**src/rtl/serial_sub_ctrl_pkg.sv**
```systemverilog
// serial_sub_ctrl_pkg: shared state encoding and default width for the serial subtractor
package serial_sub_ctrl_pkg;
  localparam int DEF_WIDTH = 8;
  typedef enum logic [1:0] {IDLE = 2'd0, RUN = 2'd1, DONE = 2'd2} state_t;
endpackage

```
**src/rtl/serial_sub_ctrl_full_sub.sv**
```systemverilog
// full_sub: behavioural 1-bit full subtractor
module full_sub (
  input  logic a,
  input  logic b,
  input  logic borrow_in,
  output logic d,
  output logic borrow_out
);
  assign d = a ^ b ^ borrow_in;
  assign borrow_out = (~a & b) | (~(a ^ b) & borrow_in);
endmodule

```
**src/rtl/serial_sub_ctrl.sv**
```systemverilog
// serial_sub_ctrl: computes a - b LSB first over WIDTH cycles with one shared full subtractor
module serial_sub_ctrl
  import serial_sub_ctrl_pkg::*;
#(
  parameter int WIDTH = DEF_WIDTH
) (
  input  logic             clk,
  input  logic             rst,
  input  logic             start,
  input  logic [WIDTH-1:0] a,
  input  logic [WIDTH-1:0] b,
  output logic             busy,
  output logic             done,
  output logic [WIDTH-1:0] diff,
  output logic             borrow_out
);
  localparam int CNT_W = $clog2(WIDTH + 1);
  state_t state, state_nx;
  logic [WIDTH-1:0] a_sr, b_sr, res_sr;
  logic [CNT_W-1:0] cnt;
  logic brw, d, bo, load, last;
  full_sub u_fs (.a(a_sr[0]), .b(b_sr[0]), .borrow_in(brw), .d(d), .borrow_out(bo));
  always_comb begin
    load = (state != RUN) && start;
    last = (state == RUN) && (cnt == CNT_W'(WIDTH - 1));
    busy = state == RUN;
    done = state == DONE;
    state_nx = (state == RUN) ? (last ? DONE : RUN) : (start ? RUN : IDLE);
  end
  always_ff @(posedge clk) begin
    if (rst) begin
      state <= IDLE;
      a_sr <= '0;
      b_sr <= '0;
      res_sr <= '0;
      brw <= 1'b0;
      cnt <= '0;
      diff <= '0;
      borrow_out <= 1'b0;
    end else begin
      state <= state_nx;
      if (load) begin
        a_sr <= a;
        b_sr <= b;
        brw <= 1'b0;
        cnt <= '0;
      end else if (state == RUN) begin
        a_sr <= a_sr >> 1;
        b_sr <= b_sr >> 1;
        res_sr <= {d, res_sr[WIDTH-1:1]};
        brw <= bo;
        cnt <= cnt + CNT_W'(1);
        if (last) begin
          diff <= {d, res_sr[WIDTH-1:1]};
          borrow_out <= bo;
        end
      end
    end
  end
endmodule

```
**config.mk**
```make
export PLATFORM = ihp-sg13g2
export DESIGN_NAME = serial_sub_ctrl
export DESIGN_NICKNAME = d
export VERILOG_FILES = /design/src/rtl/serial_sub_ctrl_pkg.sv /design/src/rtl/serial_sub_ctrl_full_sub.sv /design/src/rtl/serial_sub_ctrl.sv
export SDC_FILE = /design/constraint.sdc
export NUM_CORES = 1
export LEC_CHECK = 0
export ABC_AREA = 0
export BUFFER_PORTS_ARGS = -buffer_cell sg13g2_buf_2
export CORE_UTILIZATION = 56
export DETAILED_ROUTE_END_ITERATION = 10
export GPL_TIMING_DRIVEN = 0
export MAX_ROUTING_LAYER = Metal4
export PLACE_DENSITY = 0.78
export RECOVER_POWER = 25
export SKIP_CTS_REPAIR_TIMING = 1
export SLEW_MARGIN = 25
export SYNTH_ARGS = -nofsm -noshare
export SYNTH_HDL_FRONTEND = slang
export SYNTH_HIERARCHICAL = 1
export SYNTH_SLANG_ARGS = --single-unit
```
**constraint.sdc**
```tcl
create_clock -name clk -period 1.35 [get_ports clk]
set_clock_uncertainty 0.1 [all_clocks]
set_input_delay 0.135 -clock clk [delete_from_list [all_inputs] [get_ports clk]]
set_output_delay 0.135 -clock clk [all_outputs]
set_load 0.02 [all_outputs]
```
==> results.json, run 1 <==
{
  "leakage_uw": 0.121,
  "fillers": 299,
  "drive_gt1_frac": 0.128,
  "grt_max_degree": 9,
  "min_from": "rst",
  "gp_congestion": 0.585,
  "rows": 20,
  "setup_viol": 0,
  "firstDrtPassIters": 4,
  "core_um2": 5950,
  "vias": 1479,
  "wirelength_um": 5700,
  "crit_start": "state[1]",
  "min_to": "borrow_out",
  "power.density_nw_per_um2": 534,
  "place_hpwl_um": 4380,
  "syn-cell-area_um2": 3510,
  "place_worst_setup_slack_ns": -0.172,
  "drt_iter0_markers": 44,
  "grt_overflow": 0,
  "drv_fanout": 0,
  "synth.top_cells.by_count": "dfrbpq_1 (39), nor2_1 (32), mux2_1 (23), nor2b_1 (22), nand2_1 (18)",
  "synth_largest_area_cell": "dfrbpq_1",
  "fmax_mhz": 792,
  "ys_ff_latch": 39,
  "die_h_um": 114,
  "r2r_cells": 7,
  "final_util": 0.727,
  "synth.most_common_cell": "dfrbpq_1",
  "start_util": 0.590,
  "regArea_um2": 1910,
  "relSlewSlack": 0.905,
  "worstPathArrival_ns": 1.27,
  "placed_cells": 276,
  "timing.rr.start": "state[1]",
  "cts_tree": "built",
  "cts_max_path_buffers": 2,
  "r2r_setup_slack_ns": 0.09,
  "tightestPinTransition_ns": 0.239,
  "period_share": 0.936,
  "fin_nets": 309,
  "layout.cells.non_filler": 289,
  "numCtsBuffers": 9,
  "clkLatencyLatePin_ns": 0.22,
  "numPortBuffers": 28,
  "dieArea_um2": 13000,
  "routed-wl-metal3_um": 2370,
  "multi_input_area_um2": 1440,
  "clock_sinks": 39,
  "diodes": 0,
  "cts.clk_slew.worst_paths_ns": 0.04,
  "io_pins": 30,
  "cts-htree-levels": 3,
  "synth_area_per_cell_um2": 17.9,
  "setup_slack_ns": 0.0868,
  "wl_per_cell_um": 19.7,
  "hold_path_depth": 3,
  "rsz0062_at_grt": "no",
  "start_kind": "flop",
  "routed_via_density": 5.12,
  "first_global_vias": 1576,
  "synthToLayoutAreaGrowth_pct": 23.4,
  "drc": 0,
  "min_path_type": "input pin to flop",
  "yosys_most_used_dff": "dfrbpq_1",
  "outcome": "finished, final reports clean",
  "r2r-end": "diff[2]",
  "netlist_instances": 196,
  "ir_drop_v": 0.00528,
  "synth.distinct_cells": 25,
  "taps": 0,
  "hold_viol": 0,
  "criticalPathCategory": "flop to flop",
  "root_buffer": "buf_4",
  "antenna_found_initial": 0,
  "fin_crit_ns": 1.26,
  "ys_seq_area_frac": 0.544,
  "die_w_um": 114,
  "cp-end-kind": "flop",
  "grt_pass1_wl_um": 9140,
  "slew_viol_final": 0,
  "netlist_top_cells_area": "dfrbpq_1 (54%), mux2_1 (12%), nor2_1 (6.6%)",
  "critPathMaxFanout": 8,
  "wl_metal4_um": 65,
  "synth_top_area_share": 0.544,
  "drtAntennaViolNets": 0,
  "wl_metal2_um": 3260,
  "grtUsageTotal": 0.0904,
  "cp.required_ns": 1.36,
  "drv_cap": 0,
  "yosys_warnings": 4
}
-- cell type report --
type / count / share of cell area
sequential: 39 / 0.441
multi-input combinational: 139 / 0.332
timing repair buffer: 45 / 0.0926
tie: 39 / 0.0654
buffer: 14 / 0.0331
clock buffer: 9 / 0.0302
inverter: 3 / 0.00377
clock inverter: 1 / 0.00126
-- critical path, cell delays in order (launching register included) --
cell	delay [ns]
dfrbpq_1	0.18
nand2b_1	0.09
buf_4	0.08
buf_4	0.09
nor4_2	0.14
buf_8	0.12
buf_2	0.15
mux2_1	0.19
-- worst max-delay path by stage --
stage / to / slack (ns)
final: diff[2] / 0.09
after global routing: res_sr[2] / 0.02
after CTS: b_sr[5] / -0.19
after detailed placement: b_sr[5] / -0.17
after global placement: diff[1] / 0.28
after floorplan: diff[0] / 0.33
-- through the flow --
step                hold WS (ns)  cell area (um2)  total power (uW)  setup TNS [ns]
global placement           0.186             4040              1810               0
detailed placement         0.190             4140              1830           -1.82
global route              0.0622             4330              2400               0
finish                    0.0647             4330              2310               0
floorplan                  0.162             3780              1770               0
CTS                      0.00646             4280              2320           -2.02
-- layer usage --
layer | vias up | GRT usage | part of all wire
Metal1 | 826 | - | -
Metal2 | 642 | 0.172 | 0.57
Metal3 | 11 | 0.0972 | 0.42
Metal4 | 0 | 0 | 0.011
Metal5 | - | - | 0
-- registers in the layout, summed over array words and instances (netlist names) --
register,count
b_sr,8
cnt,4
brw,1
borrow_out,1
state,2
diff,8
a_sr,8
res_sr,7
-- layout by cell type (no fill, tap or decap), types with 2 or more instances in the layout --
master	synthesis	final
mux2_1	23	23
nor3_1	17	16
buf_4	1	13
inv_1	3	4
a21oi_1	11	11
buf_2	1	20
nand2_1	18	18
nor2b_1	22	22
dlygate4sd3_1	0	2
dfrbpq_1	39	39
buf_8	2	2
nor2_1	32	32
tiehi	1	39
xnor2_1	3	3
buf_1	10	31
o21ai_1	3	3
-- kinds of logic after synthesis --
group,share of synthesized area
XOR/XNOR,0.0165
AND/OR/NAND/NOR,0.229
buffers and inverters,0.0455
multiplexers,0.119
AO/OA/AOI/OAI,0.0440
flip-flops,0.544
other,0.00207
-- report_power, final --
group	switching [uW]	internal, uW	total, uW
Sequential	18.5	1610	1630
Clock	246	246	492
Combinational	95.5	92.0	188
Power figures use the tool's default switching activity.
==> run 2: changes to the inputs <==
==> constraint.sdc (replaced) <==
create_clock -name clk -period 1.2 [get_ports clk]
set_clock_uncertainty 0.1 [all_clocks]
set_input_delay 0.24 -clock clk [delete_from_list [all_inputs] [get_ports clk]]
set_output_delay 0.24 -clock clk [all_outputs]
set_load 0.02 [all_outputs]
==> results.json, run 2 (synthesized netlist as in run 1, its figures left out) <==
{
  "rows": 20,
  "die_w_um": 114,
  "antenna_found_initial": 0,
  "min_path_type": "input pin to flop",
  "hold_viol": 0,
  "criticalPathCategory": "flop to primary output",
  "period_share": 0.987,
  "place_hpwl_um": 4380,
  "power.density_nw_per_um2": 593,
  "start_kind": "flop",
  "core_um2": 5950,
  "cts-htree-levels": 3,
  "grt_overflow": 0,
  "die_h_um": 114,
  "taps": 0,
  "dieArea_um2": 13000,
  "drive_gt1_frac": 0.172,
  "final_util": 0.744,
  "reg.largest.list": "a_sr x8, b_sr x8, diff x8",
  "setup_viol": 0,
  "vias": 1502,
  "whs_ns": 0.118,
  "grt_pass1_wl_um": 9140,
  "fin_nets": 311,
  "worstPathArrival_ns": 0.84,
  "grtUsageTotal": 0.0904,
  "drv_fanout": 0,
  "wirelength_um": 6020,
  "power_uw": 2620,
  "relSlewSlack": 0.905,
  "leakage_uw": 0.120,
  "ir_drop_v": 0.00376,
  "grt_max_degree": 9,
  "fin_crit_ns": 1.18,
  "first_global_vias": 1576,
  "slew_viol_final": 0,
  "root_buffer": "buf_4",
  "clock_sinks": 39,
  "cp_common_cell": "buf_8",
  "outcome": "finished, final reports clean",
  "max_stage_delay_ns": 0.18,
  "drv_cap": 0,
  "worst_path_max_delay_cell": "dfrbpq_1",
  "gp_congestion": 0.585,
  "critical_path.cell_chain": "nand2b_2 -> buf_8 -> inv_2 -> buf_8 -> buf_8",
  "io_pins": 30,
  "numPortBuffers": 28,
  "synthToLayoutAreaGrowth_pct": 26.2,
  "diodes": 0,
  "drtAntennaViolNets": 0,
  "firstDrtPassIters": 4,
  "critPathMaxFanout": 7,
  "cp-end-kind": "primary output",
  "clkLatencyLatePin_ns": 0.22,
  "fmax_mhz": 844,
  "routed_via_density": 5.16,
  "cts_tree": "built",
  "drt_iter0_markers": 49,
  "tightestPinTransition_ns": 0.239,
  "wl_per_cell_um": 20.7,
  "cts.clk_slew.worst_paths_ns": 0.04,
  "final_cell_mix": "tiehi (39), dfrbpq_1 (38), nor2_1 (32)",
  "numCtsBuffers": 9,
  "start_util": 0.590,
  "cp.required_ns": 0.86,
  "fillers": 280,
  "cts_max_path_buffers": 2,
  "layout_commonest_cell": "tiehi",
  "drc": 0
}
## run 2: cell count changes in the layout (fill, tap and decap cells not counted), moves of 2 or more
cell	before	now
buf_2	20	26
buf_1	31	26
dlygate4sd3_1	2	0
buf_8	2	8
buf_4	13	10
## run 2: where the power goes
group	internal [uW]	switching (uW)	total [uW]
sequential	1820	21.1	1840
combinational	114	113	227
clock	277	281	558
## run 2: path summary, 6_finish.rpt
| check | from | endpoint | slack (ns) | cells past startpoint |
|---|---|---|---|---|
| min reg2reg | res_sr[1] | res_sr[1] | 0.20 | 2 |
| max reg2reg | state[1] | res_sr[2] | 0.04 | 9 |
| min | b[7] | b_sr[7] | 0.12 | 3 |
| max | state[1] | busy | 0.02 | 5 |
## run 2: area by class of cell
type | count | area [um2] | area share
buffer | 13 | 160 | 0.0361
inverter | 3 | 18.1 | 0.00410
clock inverter | 1 | 5.44 | 0.00123
timing repair buffer | 48 | 468 | 0.106
tie | 39 | 283 | 0.0639
clock buffer | 9 | 131 | 0.0295
sequential | 39 | 1910 | 0.432
multi-input combinational | 139 | 1450 | 0.327
## run 2: per-stage QoR
step,cell area [um2],TNS [ns],std cells,setup WS [ns]
after floorplan,3780,0,234,0.185
after global placement,4040,0,262,0.0872
after detailed placement,4140,-4.58,276,-0.322
after CTS,4280,-5.19,286,-0.340
after global routing,4430,-0.0916,291,-0.0367
final,4430,0,291,0.0151
## run 2: critical path: cells and delay by family (launching register included)
kind,cells,cell delay [ns]
buffers and inverters,4,0.30
DFF,1,0.18
and+or+nand+nor,1,0.14
## run 2: per-layer routing
layer   GRT usage  vias to the layer above  share of wire  wire, um
Metal1          -                      832              -         -
Metal2      0.172                      654           0.58      3500
Metal3     0.0972                       16           0.41      2450
Metal4          0                        0          0.011        66
Metal5          -                        -              0         0
==> run 3: changes to the inputs <==
--- a/config.mk
+++ b/config.mk
@@ -11,7 +11,7 @@
 export DETAILED_ROUTE_END_ITERATION = 10
 export GPL_TIMING_DRIVEN = 0
 export MAX_ROUTING_LAYER = Metal4
-export PLACE_DENSITY = 0.78
+export PLACE_DENSITY = 0.8
 export RECOVER_POWER = 25
 export SKIP_CTS_REPAIR_TIMING = 1
 export SLEW_MARGIN = 25
==> results.json, run 3 (synthesized netlist as in run 1, its figures left out) <==
{
  "routed_via_density": 5.22,
  "wl_per_cell_um": 20.5,
  "period_share": 0.966,
  "grt_max_degree": 9,
  "timing.rr.start": "state[1]",
  "crit_start": "state[1]",
  "drc": 0,
  "routed-wl-metal3_um": 2330,
  "cts-htree-levels": 3,
  "ir_drop_v": 0.00522,
  "dieArea_um2": 13000,
  "drtAntennaViolNets": 0,
  "grt_pass1_wl_um": 9420,
  "wirelength_um": 5920,
  "synthToLayoutAreaGrowth_pct": 25.5,
  "layout_commonest_cell": "tiehi",
  "relSlewSlack": 0.908,
  "start_util": 0.590,
  "cp-end-kind": "primary output",
  "finalSetupTns_ns": 0,
  "cts_max_path_buffers": 2,
  "rows": 20,
  "clkLatencyLatePin_ns": 0.22,
  "wl_metal2_um": 3520,
  "numCtsBuffers": 9,
  "r2r_cells": 9,
  "die_w_um": 114,
  "power_uw": 2620,
  "numPortBuffers": 28,
  "power.density_nw_per_um2": 595,
  "r2r-end": "b_sr[5]",
  "place_hpwl_um": 4490,
  "hold_viol": 0,
  "start_kind": "flop",
  "cts_tree": "built",
  "drive_gt1_frac": 0.166,
  "antenna_found_initial": 0,
  "drt_iter0_markers": 95,
  "cts.clk_slew.worst_paths_ns": 0.04,
  "clock_sinks": 39,
  "reg.largest.list": "a_sr x8, b_sr x8, diff x8",
  "slew_viol_final": 0,
  "place_area_um2": 4140,
  "final_cell_mix": "tiehi (39), dfrbpq_1 (37), nor2_1 (32)",
  "worstPathArrival_ns": 0.82,
  "first_global_vias": 1635,
  "fin_crit_ns": 1.16,
  "wl_metal4_um": 67,
  "grtUsageTotal": 0.0928,
  "outcome": "finished, final reports clean",
  "min_path_type": "input pin to flop",
  "critPathMaxFanout": 6,
  "fin_nets": 309,
  "endpoint": "busy",
  "vias": 1508,
  "cp.required_ns": 0.86,
  "leakage_uw": 0.120,
  "firstDrtPassIters": 4,
  "place_worst_setup_slack_ns": -0.348,
  "setup_slack_ns": 0.0407,
  "fmax_mhz": 863,
  "io_pins": 30,
  "r2r_setup_slack_ns": 0.06,
  "drv_cap": 0,
  "design_area_um2": 4410,
  "die_h_um": 114,
  "core_um2": 5950,
  "criticalPathCategory": "flop to primary output",
  "tightestPinTransition_ns": 0.231,
  "setup_viol": 0,
  "grt_overflow": 0,
  "drv_fanout": 0,
  "diodes": 0,
  "taps": 0,
  "root_buffer": "buf_4",
  "whs_ns": 0.111,
  "gp_congestion": 0.592
}
## run 3: cell types whose count changed in the layout (fill, tap and decap cells not counted)
| cell | change |
|---|---|
| buf_2 | -2 |
| a21oi_2 | -1 |
| dfrbpq_1 | -1 |
| a21oi_1 | +1 |
| dfrbpq_2 | +1 |
## run 3: layout make-up
| cell class | count | area [um2] |
|---|---|---|
| plain buffers | 13 | 160 |
| clock buffers | 9 | 131 |
| clock inverters | 1 | 5.44 |
| fillers | 272 | 1550 |
| inverters | 3 | 18.1 |
| multi-input cells | 139 | 1440 |
| flip-flops and latches | 39 | 1910 |
| tie cells | 39 | 283 |
| repair buffers | 46 | 450 |
## run 3: metrics by stage
| stage | utilization | instances |
|---|---|---|
| after global placement | 0.679 | 262 |
| after floorplan | - | 234 |
| after detailed placement | 0.696 | 276 |
| after CTS | 0.719 | 286 |
| after global routing | 0.740 | 289 |
| final | 0.740 | 289 |
## run 3: how the worst min path moves through the flow
| stage | startpoint | end | slack (ns) | cells past startpoint |
|---|---|---|---|---|
| detailed placement | res_sr[7] | res_sr[6] | 0.19 | 2 |
| CTS | b[7] | b_sr[7] | 0.11 | 3 |
| global route | b[7] | b_sr[7] | 0.09 | 3 |
| floorplan | res_sr[1] | res_sr[1] | 0.18 | 2 |
| global placement | res_sr[1] | res_sr[1] | 0.19 | 2 |
| finish | b[7] | b_sr[7] | 0.11 | 3 |
## run 3: report_power, final
group / internal (uW) / switching [uW]
Combinational: 113 / 115
Clock: 277 / 278
Sequential: 1820 / 22.1
## run 3: worst max-delay path, stage by stage, from the launching register on
cell      delay (ns)
dfrbpq_2        0.19
nand2b_2        0.13
buf_8           0.10
inv_2           0.05
buf_8           0.08
buf_8           0.07
## run 3: routing by layer
metal   part of all wire  vias to the layer above  GRT usage
Metal3              0.39                       16     0.0967
Metal4             0.011                        0          0
Metal1                 -                      829          -
Metal5                 0                        -          -
Metal2              0.59                      663      0.181
